==> src/rtl/pc_sequencer_pkg.sv <==
// Shared types for the program-counter sequencer: the per-cycle action
// chosen by the priority encoder and the skip stride.
package pc_seq_pkg;

  typedef enum logic [2:0] {
    PC_HOLD,
    PC_INC,
    PC_SKIP,
    PC_JUMP,
    PC_CALL,
    PC_RET,
    PC_HALT
  } pc_action_t;

  localparam int SKIP_STRIDE = 2;

endpackage

==> src/rtl/pc_sequencer_if.sv <==
// Control-unit to sequencer bundle. The control unit is the master and
// drives the strobes. The sequencer is the slave and returns pc and status.
interface pc_sequencer_if #(
  parameter int ADDR_W = 5
);
  logic              en;
  logic              halt;
  logic              skip;
  logic              jump;
  logic              call;
  logic              ret;
  logic [ADDR_W-1:0] jump_addr;
  logic [ADDR_W-1:0] pc;
  logic              halted;
  logic              stack_empty;
  logic              stack_full;
  logic              stack_err;

  modport master (
    output en, halt, skip, jump, call, ret, jump_addr,
    input  pc, halted, stack_empty, stack_full, stack_err
  );

  modport slave (
    input  en, halt, skip, jump, call, ret, jump_addr,
    output pc, halted, stack_empty, stack_full, stack_err
  );
endinterface

==> src/rtl/pc_sequencer_ret_stack.sv <==
// LIFO of return addresses. A push is ignored when the stack is full and a
// pop is ignored when it is empty; the caller decides what counts as an error.
module ret_stack #(
  parameter int ADDR_W      = 5,
  parameter int STACK_DEPTH = 4
) (
  input  logic              clk,
  input  logic              rst_n,
  input  logic              push_i,
  input  logic              pop_i,
  input  logic [ADDR_W-1:0] push_data_i,
  output logic [ADDR_W-1:0] top_o,
  output logic              empty_o,
  output logic              full_o
);
  localparam int CNT_W = $clog2(STACK_DEPTH + 1);
  localparam int IDX_W = (STACK_DEPTH > 1) ? $clog2(STACK_DEPTH) : 1;

  logic [ADDR_W-1:0] mem_q [STACK_DEPTH];
  logic [CNT_W-1:0]  count_q, count_d;
  logic [IDX_W-1:0]  wr_idx, rd_idx;
  logic              do_push, do_pop;

  assign empty_o = (count_q == '0);
  assign full_o  = (count_q == CNT_W'(STACK_DEPTH));
  assign do_push = push_i && !full_o;
  assign do_pop  = pop_i && !empty_o;

  // Reading the slot below count while empty is harmless: top_o is only
  // consumed when a pop is actually accepted.
  assign wr_idx = IDX_W'(count_q);
  assign rd_idx = IDX_W'(count_q - CNT_W'(1));
  assign top_o  = mem_q[rd_idx];

  always_comb begin
    count_d = count_q;
    if (do_push)     count_d = count_q + CNT_W'(1);
    else if (do_pop) count_d = count_q - CNT_W'(1);
  end

  always_ff @(posedge clk or negedge rst_n) begin
    if (!rst_n) count_q <= '0;
    else        count_q <= count_d;
  end

  always_ff @(posedge clk) begin
    if (do_push) mem_q[wr_idx] <= push_data_i;
  end
endmodule

==> src/rtl/pc_sequencer.sv <==
// Registered program counter. It picks one action per enabled cycle:
// increment, skip, jump, call, return or halt. It owns the return stack.
module pc_sequencer
  import pc_seq_pkg::*;
#(
  parameter int              ADDR_W      = 5,
  parameter int              STACK_DEPTH = 4,
  parameter logic [ADDR_W-1:0] RESET_ADDR  = '0
) (
  input logic           clk,
  input logic           rst_n,
  pc_sequencer_if.slave bus
);
  pc_action_t        action;
  logic [ADDR_W-1:0] pc_q, pc_d;
  logic              halted_q, halted_d;
  logic              err_q, err_d;
  logic              push, pop;
  logic [ADDR_W-1:0] stk_top;
  logic              stk_empty, stk_full;

  always_comb begin
    action = PC_HOLD;
    if (bus.en && !halted_q) begin
      if      (bus.halt) action = PC_HALT;
      else if (bus.ret)  action = PC_RET;
      else if (bus.call) action = PC_CALL;
      else if (bus.jump) action = PC_JUMP;
      else if (bus.skip) action = PC_SKIP;
      else               action = PC_INC;
    end
  end

  always_comb begin
    pc_d     = pc_q;
    halted_d = halted_q;
    err_d    = err_q;
    push     = 1'b0;
    pop      = 1'b0;
    case (action)
      PC_HALT: halted_d = 1'b1;
      PC_RET: begin
        if (stk_empty) err_d = 1'b1;
        else begin
          pc_d = stk_top;
          pop  = 1'b1;
        end
      end
      PC_CALL: begin
        if (stk_full) err_d = 1'b1;
        else begin
          pc_d = bus.jump_addr;
          push = 1'b1;
        end
      end
      PC_JUMP: pc_d = bus.jump_addr;
      PC_SKIP: pc_d = pc_q + ADDR_W'(SKIP_STRIDE);
      PC_INC:  pc_d = pc_q + ADDR_W'(1);
      default: ;
    endcase
  end

  always_ff @(posedge clk or negedge rst_n) begin
    if (!rst_n) begin
      pc_q     <= RESET_ADDR;
      halted_q <= 1'b0;
      err_q    <= 1'b0;
    end else begin
      pc_q     <= pc_d;
      halted_q <= halted_d;
      err_q    <= err_d;
    end
  end

  ret_stack #(
    .ADDR_W     (ADDR_W),
    .STACK_DEPTH(STACK_DEPTH)
  ) u_ret_stack (
    .clk        (clk),
    .rst_n      (rst_n),
    .push_i     (push),
    .pop_i      (pop),
    .push_data_i(pc_q + ADDR_W'(1)),
    .top_o      (stk_top),
    .empty_o    (stk_empty),
    .full_o     (stk_full)
  );

  assign bus.pc          = pc_q;
  assign bus.halted      = halted_q;
  assign bus.stack_empty = stk_empty;
  assign bus.stack_full  = stk_full;
  assign bus.stack_err   = err_q;
endmodule

==> src/flat_wrapper.sv <==
// flat-port wrapper written by rule: the top's interface ports become plain ports
module pc_sequencer_flat import pc_seq_pkg::*;
#(
  parameter int              ADDR_W      = 5,
  parameter int              STACK_DEPTH = 4,
  parameter logic [ADDR_W-1:0] RESET_ADDR  = '0
)
  (clk, rst_n, bus_en, bus_halt, bus_skip, bus_jump, bus_call, bus_ret, bus_jump_addr, bus_pc, bus_halted, bus_stack_empty, bus_stack_full, bus_stack_err);
  pc_sequencer_if #(.ADDR_W(ADDR_W)) bus_i ();
  input logic clk;
  input logic rst_n;
  input wire logic [$bits(bus_i.en)-1:0] bus_en;
  input wire logic [$bits(bus_i.halt)-1:0] bus_halt;
  input wire logic [$bits(bus_i.skip)-1:0] bus_skip;
  input wire logic [$bits(bus_i.jump)-1:0] bus_jump;
  input wire logic [$bits(bus_i.call)-1:0] bus_call;
  input wire logic [$bits(bus_i.ret)-1:0] bus_ret;
  input wire logic [$bits(bus_i.jump_addr)-1:0] bus_jump_addr;
  output wire logic [$bits(bus_i.pc)-1:0] bus_pc;
  output wire logic [$bits(bus_i.halted)-1:0] bus_halted;
  output wire logic [$bits(bus_i.stack_empty)-1:0] bus_stack_empty;
  output wire logic [$bits(bus_i.stack_full)-1:0] bus_stack_full;
  output wire logic [$bits(bus_i.stack_err)-1:0] bus_stack_err;
  assign bus_i.en = bus_en;
  assign bus_i.halt = bus_halt;
  assign bus_i.skip = bus_skip;
  assign bus_i.jump = bus_jump;
  assign bus_i.call = bus_call;
  assign bus_i.ret = bus_ret;
  assign bus_i.jump_addr = bus_jump_addr;
  assign bus_pc = bus_i.pc;
  assign bus_halted = bus_i.halted;
  assign bus_stack_empty = bus_i.stack_empty;
  assign bus_stack_full = bus_i.stack_full;
  assign bus_stack_err = bus_i.stack_err;
  pc_sequencer #(.ADDR_W(ADDR_W), .STACK_DEPTH(STACK_DEPTH), .RESET_ADDR(RESET_ADDR)) u_core (.clk(clk), .rst_n(rst_n), .bus(bus_i));
endmodule
==> config.mk <==
export PLATFORM = asap7
export DESIGN_NAME = pc_sequencer_flat
export DESIGN_NICKNAME = d
export VERILOG_FILES = /design/src/rtl/pc_sequencer_pkg.sv /design/src/rtl/pc_sequencer_if.sv /design/src/rtl/pc_sequencer_ret_stack.sv /design/src/rtl/pc_sequencer.sv /design/src/flat_wrapper.sv
export SDC_FILE = /design/constraint.sdc
export NUM_CORES = 1
export LEC_CHECK = 0
export CAP_MARGIN = 10
export CELL_PAD_IN_SITES_DETAIL_PLACEMENT = 0
export CELL_PAD_IN_SITES_GLOBAL_PLACEMENT = 1
export CORE_MARGIN = 2
export CORE_UTILIZATION = 40
export CORNER = TC
export DETAILED_ROUTE_END_ITERATION = 8
export DONT_BUFFER_PORTS = 1
export HOLD_SLACK_MARGIN = 6.0
export PLACE_DENSITY = 0.76
export SLEW_MARGIN = 20
export SYNTH_ARGS = -nofsm -noshare
export SYNTH_HDL_FRONTEND = slang
export SYNTH_SLANG_ARGS = --single-unit
==> constraint.sdc <==
# times in ps, capacitances in fF
create_clock -name clk -period 750 [get_ports clk]
set_input_delay 75 -clock clk [delete_from_list [all_inputs] [get_ports clk]]
set_output_delay 75 -clock clk [all_outputs]
set_load 10 [all_outputs]
=== Word-level counts from Yosys, hierarchy flattened ===
Memories as Yosys holds them, arrays and structs flattened.
Cells that the tools add are included.

* Flip-flop bits (word level): 10
* Bits in latches: 0
* Memory bits (writable): 20
* Memory bits (read-only): 0
* Output and inout bits: 9
* Word-level logic and storage cells: 52
* Memories: 1

* $add $sub $neg: 4
* Multipliers: 0
* Div/mod/pow operators: 0
* $lt $le $gt $ge: 0
* Eq/ne operators: 11
* Shift operators: 0
* Multiplexer cells: 20
* Bitwise gates (word level): 0
* Reductions and logical operators: 12

{| class="wikitable"
|+ Memory list
! name !! depth !! width !! rd ports !! clocked after Yosys merged registers in !! write ports !! line !! text
|-
| u_core.u_ret_stack.mem_q || 4 || 5 || 1 || 0 || 1 || pc_sequencer_ret_stack.sv:19 || <nowiki>logic [ADDR_W-1:0] mem_q [STACK_DEPTH];</nowiki>
|}

{| class="wikitable"
|+ Operators by type and width
! cell !! number
|-
| 5-bit case mux with 5 select lines || 1
|-
| 3-bit 2-to-1 mux || 7
|-
| 3-bit equality test, second input constant || 4
|-
| 5-bit 2-to-1 mux || 2
|-
| 1-bit 2-to-1 mux || 8
|-
| 2-bit inequality test, second input constant || 4
|-
| 3-bit by 2-bit equality test with 1-bit output, second input constant || 2
|-
| 3-bit AND reduction || 2
|-
| 5-bit by 1-bit adder with 5-bit output, second input constant || 1
|-
| 5-bit by 2-bit adder with 5-bit output, second input constant || 1
|-
| 5-bit nonzero test || 1
|-
| 2-bit nonzero test || 2
|-
| 3-bit by 1-bit adder with 3-bit output, second input constant || 1
|-
| 3-bit by 1-bit equality test with 1-bit output, second input constant || 1
|-
| 1-bit logical AND || 3
|-
| 1-bit zero test || 3
|-
| 3-bit zero test || 1
|-
| 3-bit by 1-bit subtractor with 3-bit output, second input constant || 1
|-
| 2-bit 2-to-1 mux || 1
|-
| 1-bit case mux with 2 select lines || 1
|}

=== Longest topological paths before layout ===
Gate-level depths: netlist of the first run.

* Depth in word-level cells: 11
* Depth in mapped cells: 8

=== By module ===
A second synthesis of the first run with hierarchy kept.

* Cells, all modules: 217
* Area total of the unflattened synthesis: 26.754 um2

{| class="wikitable"
|+ By module, submodules not included
! module !! instances !! cells an instance !! area each (um2) !! sequential area each (um2)
|-
| ret_stack || 1 || 137 || 17.175 || 6.969
|-
| pc_sequencer || 1 || 80 || 9.579 || 2.654
|}

=== Least setup slack after synthesis of the first run ===
Ideal clock, no wire load.

* Kind: reg-to-reg
* From: register u_core.u_ret_stack.count_q[0]
* To: register u_core.pc_q[0], in the netlist u_core.bus.pc[0]
* Setup time: 8.8 ps
* Arrival time: 268.5 ps
* Required time: 741.2 ps
* Setup slack: 472.7 ps
* Stages on the path, launching flop included: 9
* Buffers on the path: 3
* Clock period less this slack: 277.3 ps
* Cell sequence: DFFASRHQNx1 -> BUFx6f -> AND3x2 -> BUFx6f -> AND2x4 -> OR4x1 -> BUFx6f -> OR4x1 -> OA21x2

{| class="wikitable"
|+ RTL lines
! what !! line !! text
|-
| start, declared || pc_sequencer_ret_stack.sv:20 || <nowiki>logic [CNT_W-1:0] count_q, count_d;</nowiki>
|-
| start signal, assigned || pc_sequencer_ret_stack.sv:43 || <nowiki>else count_q <= count_d;</nowiki>
|-
| 3-bit zero test || pc_sequencer_ret_stack.sv:24 || <nowiki>assign empty_o = (count_q == '0);</nowiki>
|-
| net bus_stack_empty || flat_wrapper.sv:21 || <nowiki>output wire logic [$bits(bus_i.stack_empty)-1:0] bus_stack_empty;</nowiki>
|-
| 2-bit inequality test (no line) || n/a ||
|-
| 3-bit AND reduction (no line) || n/a ||
|-
| end signal, assigned || pc_sequencer.sv:69 || <nowiki>pc_q <= pc_d;</nowiki>
|-
| end, declared || pc_sequencer.sv:15 || <nowiki>logic [ADDR_W-1:0] pc_q, pc_d;</nowiki>
|}

The timed path passes the listed nets, and every way through them passes these cells. The select of a mux whose other input is x is not followed.
A chain may end at the register's enable or synchronous reset.

=== Worst setup path after layout of the first run ===
* From: register u_core.u_ret_stack.count_q[0]
* To: register u_core.pc_q[1], in the netlist u_core.bus.pc[1]

The elaborated chain is that of the path after synthesis.

==> results.toml, run 1 <==
[timing]
setup_viol = 0
min_period_ps = 402
fmax_ghz = 2.49
period_share_pct = 53.6
clock_skew_ps = 3.65
maxSlewViolCount = 0
worstMarginPinSlew_ps = 213
rsz0062_at_grt = "false"
hold_violations = 0
relSlewSlack_pct = 33.3
fin_tns_setup_ps = 0
fin_ws_ps = 348

[power_and_ir_drop]
p_per_area_nw_per_um2 = 4970
switching_share_pct = 37.1
leakagePower_nw = 22.7
switching_power_w = 0.0000501
seqPwrFrac_pct = 45.7
pwr-share-comb_pct = 32.1
clkPwrFrac_pct = 22.2
internal_power_w = 0.0000849
irDropWorstVdd_v = 0.00120

[critical_path]
reg2reg_setup_slack_ps = 348
r2r.worst_path.cells = 5
cpMaxStageDelayCell = "DFFASRHQNx1"
critPathBufInv = 0
reg2reg_from = "u_core.u_ret_stack.count_q[0]"
arrival_ps = 435
worstSetupPathType = "reg -> reg"
cp_cell_sequence = "AND3x2 > AND2x4 > OR4x1 > OR5x1 > AND3x2"
worstPathMaxFanout = 28
reg2reg_to = "u_core.bus.pc[1]"
critPathCaptureType = "flip-flop"
worst_path_most_repeated_cell = "AND3x2"
cpPeakStageDelay_ps = 151
cp-start-kind = "flip-flop"
critical_path.top_delay_family = "simple AND/OR/NAND/NOR gates"
critPathRequiredTime_ps = 783

[route]
vias_per_cell = 6.65
drc = 0
drt_first_pass_iters = 2
routed-via-count = 1743
drtIter0Drc = 75
ant_nets = 0
drt_wl_total_um = 490
routedWlPerCell_um = 1.87

[clock_tree]
cts-root-buf = "BUFx2"
clk_pin_slew_ps = 29
cts_resized = 0
h-tree-depth = 2
post-cts-setup-buffers = 0
clockBufferDepth = 2
clock_sinks = 30
cts_hold_buf = 1
cts_tree = "done"
cts_made_buffers = 5
clk_latency_ps = 50

[cells_and_area]
drive_gt1_share_pct = 31.6
final_area_um2 = 27.2
nets = 218
antenna_cells = 0
nFillCells = 339
syn_to_final_growth_pct = 8.00
final_cells = 262

[placed_design]
dp_hpwl_um = 371
io_buffers = 0
pre_cts_slack_ps = 351
place_inst = 253
dpl_cell_area_um2 = 26.4
gp_congestion = 0.535

[logic_synthesis]
syn_area_um2 = 25.2
syn_inst = 196
ys_ff_latch = 30
yosysWarnings = 1
synthDistinctLibCells = 27
avgSynthCellArea_um2 = 0.128
seq_area_frac_synth_pct = 38.2

[global_route]
grt_use_total_pct = 4.33
grt_max_degree = 29
gr-total-overflow = 0
grt_pass1_wl_um = 776
first_global_vias = 1525

[die]
coreArea_um2 = 59.2
dieArea_um2 = 142
die_h_um = 11.9
rows = 28
io_pins = 22
initial_core_util_pct = 42.5
die_w_um = 11.9

[run]
drv_cap = 0

[min_path]
hold_path.class = "in -> async"

[outcome]
run_status = "finished, final reports clean"
layout by cell type (no fill, tap or decap), types with 3 or more instances in the layout:
cell type    synthesis  layout
AO222x2              3       3
DFFASRHQNx1         10      10
INVx1               21      21
BUFx4f               0       3
AND2x2               7       7
AO21x1              17      17
OR3x1                3       3
XNOR2x2              5       5
OR4x1                3       3
AND3x1               8       8
DFFHQNx1            20      20
NOR2x1               6       6
BUFx2                5       6
OAI21x1              5       5
OR2x2                4       4
TIEHIx1              1      10
OA211x2             10      10
OA21x2              22      22
NAND2x1             31      31
worst max-delay path by stage:
| stage | cells after the start | to | slack [ps] | start |
|---|---|---|---|---|
| 2_1_floorplan | 8 | u_core.bus.pc[0] | 473 | u_core.u_ret_stack.count_q[0] |
| 3_3_place_gp | 5 | u_core.bus.pc[1] | 355 | u_core.u_ret_stack.count_q[0] |
| 3_5_place_dp | 5 | u_core.bus.pc[1] | 351 | u_core.u_ret_stack.count_q[0] |
| 4_1_cts | 5 | u_core.bus.pc[1] | 344 | u_core.u_ret_stack.count_q[0] |
| 5_1_grt | 5 | u_core.bus.pc[1] | 330 | u_core.u_ret_stack.count_q[0] |
| 6_report | 5 | u_core.bus.pc[1] | 348 | u_core.u_ret_stack.count_q[0] |
power by group through the flow:
stage                     sequential (W)  combinational [W]  clock (W)
after floorplan                0.0000568          0.0000471          0
after global placement         0.0000635          0.0000429          0
after detailed placement       0.0000635          0.0000430          0
after CTS                      0.0000616          0.0000436  0.0000306
after global routing           0.0000625          0.0000456  0.0000321
final                          0.0000617          0.0000433  0.0000300
flip-flops by register name, summed over array words and instances (netlist names):
name                        cells
u_core.bus.stack_err            1
u_core.bus.halted               1
u_core.u_ret_stack.count_q      3
u_core.u_ret_stack.mem_q       20
u_core.bus.pc                   5
per-stage QoR:
step / total power (W) / hold slack (ps) / utilization [%]
final: 0.000135 / 19.4 / 45.9
after global placement: 0.000106 / 54.1 / 44.6
after CTS: 0.000136 / 18.9 / 45.9
after global routing: 0.000140 / 16.2 / 45.9
after detailed placement: 0.000106 / 54.1 / 44.6
after floorplan: 0.000104 / 53.5 / -
layout make-up:
type | count | area [µm²] | area share [%]
tap | 56 | 1.63 | 6.01
sequential | 30 | 9.62 | 35.4
inverter | 21 | 0.919 | 3.38
tie | 10 | 0.437 | 1.61
multi-input combinational | 136 | 13.8 | 50.7
timing repair buffer | 1 | 0.0729 | 0.268
clock buffer | 8 | 0.714 | 2.63
routing by layer:
metal | vias to the layer above | wire length (µm) | global-route usage, %
M1 | 678 | - | -
M2 | 955 | 204 | 10.2
M3 | 94 | 210 | 7.56
M4 | 16 | 52 | 1.89
M5 | 0 | 23 | 1.61
M6 | 0 | 0 | 0
M7 | - | 0 | 0
cells by family after synthesis:
| family | Yosys count | synth area share, % |
|---|---|---|
| compound gates | 60 | 25.4 |
| xor+xnor | 7 | 4.46 |
| simple gates | 69 | 24.9 |
| buf+inv | 29 | 6.84 |
| other cells | 1 | 0.174 |
| flops | 30 | 38.2 |
cells in the mapped netlist:
master	number	area share (%)
AND2x2	7	2.4
AND2x4	1	0.58
AND3x1	8	2.8
AND3x2	2	0.81
AND4x1	1	0.41
AND5x1	2	0.93
AO21x1	17	5.9
AO222x2	3	2.1
AO22x1	2	1.0
AO32x1	1	0.46
BUFx2	5	1.4
BUFx6f	3	1.7
DFFASRHQNx1	10	15
DFFHQNx1	20	23
INVx1	21	3.7
NAND2x1	31	11
NOR2x1	6	2.1
OA211x2	10	4.6
OA21x2	22	8.9
OAI21x1	5	2.3
OR2x2	4	1.4
OR3x1	3	1.0
OR4x1	3	1.2
OR5x1	1	0.46
TIEHIx1	1	0.17
XNOR2x2	5	3.2
XOR2x2	2	1.3
Note: power is estimated with default switching activity, not from simulation.
==> run 2: changes to the inputs <==
Settings changed: ABC_AREA from default to 1, PLACE_DENSITY 0.76 to 0.79.
Clock period 750 ps to 345 ps, I/O delays scaled along.
==> results.toml, run 2 <==
[route]
ant_nets = 0
routed-via-count = 1939
drt_first_pass_iters = 2
routedWlPerCell_um = 1.64
drc = 0
vias_per_cell = 5.82
drt_wl_total_um = 546
wl_m4_um = 42
wl_m3_um = 262
drtIter0Drc = 43
top_layer_used = "M5"
wl_m2_um = 220

[global_route]
first_global_vias = 1847
gr-total-overflow = 0
grt_max_degree = 11
grt_pass1_wl_um = 908
grt_use_total_pct = 4.37

[critical_path]
worstSetupPathType = "reg -> out"
critPathCaptureType = "output port"
r2r.worst_path.cells = 8
reg2reg_setup_slack_ps = 54
arrival_ps = 271
critPathRequiredTime_ps = 311
worstPathMaxFanout = 5
cp-start-kind = "flip-flop"
reg2reg_from = "u_core.u_ret_stack.count_q[1]"
reg2reg_to = "u_core.u_ret_stack.count_q[2]"
crit_start = "u_core.u_ret_stack.count_q[1]"

[clock_tree]
cts_made_buffers = 5
clock_sinks = 30
cts_resized = 0
post-cts-setup-buffers = 0
clockBufferDepth = 2
clk_latency_ps = 52
cts_hold_buf = 11
cts-root-buf = "BUFx2"
clk_pin_slew_ps = 34
h-tree-depth = 2
cts_tree = "done"

[logic_synthesis]
seq_area_frac_synth_pct = 32.2
yosysWarnings = 1
yosysTopAreaCell = "DFFHQNx1"
syn_inst = 244
synth_ff_type = "DFFHQNx1"
synth.area.top_cells = "DFFHQNx1 20%, NOR2x1 14%, DFFASRHQNx1 13%"
avgSynthCellArea_um2 = 0.122
yosysMostFrequentCell = "NOR2x1"
synthDistinctLibCells = 31
ys_ff_latch = 30
syn_area_um2 = 29.9
synth_top_area_share_pct = 19.5
async_flop_share_pct = 33.3
synth.top_cells.by_count = "47 x NOR2x1, 40 x INVx1, 31 x AO21x1"

[power_and_ir_drop]
leakagePower_nw = 26.6
p_per_area_nw_per_um2 = 11900
p_total_w = 0.000403
irDropWorstVdd_v = 0.00262

[die]
dieArea_um2 = 160
die_h_um = 12.6
rows = 31
die_w_um = 12.6
io_pins = 22
coreArea_um2 = 71.9
initial_core_util_pct = 41.6

[placed_design]
io_buffers = 0
gp_congestion = 0.533
place_inst = 314
dp_hpwl_um = 425

[cells_and_area]
antenna_cells = 0
layout_common_cells = "47 x NOR2x1, 40 x INVx1, 31 x AO21x1, 20 x DFFHQNx1, 16 x BUFx2"
drive_gt1_share_pct = 22.1
syn_to_final_growth_pct = 13.5
final_util_pct = 47.2
largest_reg_flops = 20
nets = 283
regMostFlops = "u_core.u_ret_stack.mem_q"
final_cells = 333
final_common_cell = "NOR2x1"

[timing]
min_period_ps = 306
hold_violations = 0
fin_tns_setup_ps = 0
fmax_ghz = 3.27
fin_hold_ws_ps = 7.44
setup_viol = 0
worstMarginPinSlew_ps = 112
rsz0062_at_grt = "false"
relSlewSlack_pct = 64.9
period_share_pct = 88.7
maxSlewViolCount = 0
clock_skew_ps = 5.67

[run]
drv_cap = 0

[min_path]
hold_path.class = "in -> async"

[outcome]
run_status = "finished, final reports clean"
[run 2: routing by layer]
layer | track usage (%) | vias up
M7 | 0 | -
M6 | 0 | 0
M5 | 1.41 | 0
M4 | 1.54 | 18
M3 | 8.52 | 88
M2 | 9.80 | 1031
M1 | - | 802
[run 2: worst max-delay path by stage]
stage	slack [ps]	endpoint
floorplan	52	u_core.bus.pc[3]
global placement	57	u_core.bus.pc[1]
detailed placement	55	u_core.bus.pc[3]
CTS	36	bus_stack_full
global route	28	bus_stack_full
finish	39	bus_stack_full
[run 2: layout make-up]
class	count	area (µm²)
multi-input cells	162	17.5
tie cells	10	0.437
flip-flops and latches	30	9.62
repair buffers	16	1.24
clock buffers	8	1.12
inverters	45	2.14
fillers	393	38.0
well taps	62	1.81
[run 2: worst max-delay path: stages (launching register included)]
cell,delay (ps)
DFFASRHQNx1,89
NAND2x2,38
INVx1,19
NAND2x1,23
INVx1,47
[run 2: logic make-up (layout without fill, tap and decap cells)]
kind of cell	after synthesis	in the layout	synth area share, %
and+or+nand+nor	90	90	31.4
DFF	30	30	32.2
xor gates and xnor gates	9	9	4.83
buffers and inverters	51	69	8.93
other	1	10	0.146
AOI/OAI and AO/OA	63	63	22.4
[run 2: through the flow]
step / setup slack, ps / cell area (µm²)
after CTS: 35.8 / 33.9
final: 39.0 / 33.9
after floorplan: 52.2 / 30.3
after detailed placement: 54.9 / 32.0
after global routing: 28.0 / 33.9
after global placement: 57.3 / 32.0
[run 2: where the power goes]
| group | total (W) | switching, W | internal [W] |
|---|---|---|---|
| Sequential | 0.000134 | 0.0000183 | 0.000116 |
| Combinational | 0.000170 | 0.000104 | 0.0000657 |
| Clock | 0.0000994 | 0.0000387 | 0.0000607 |
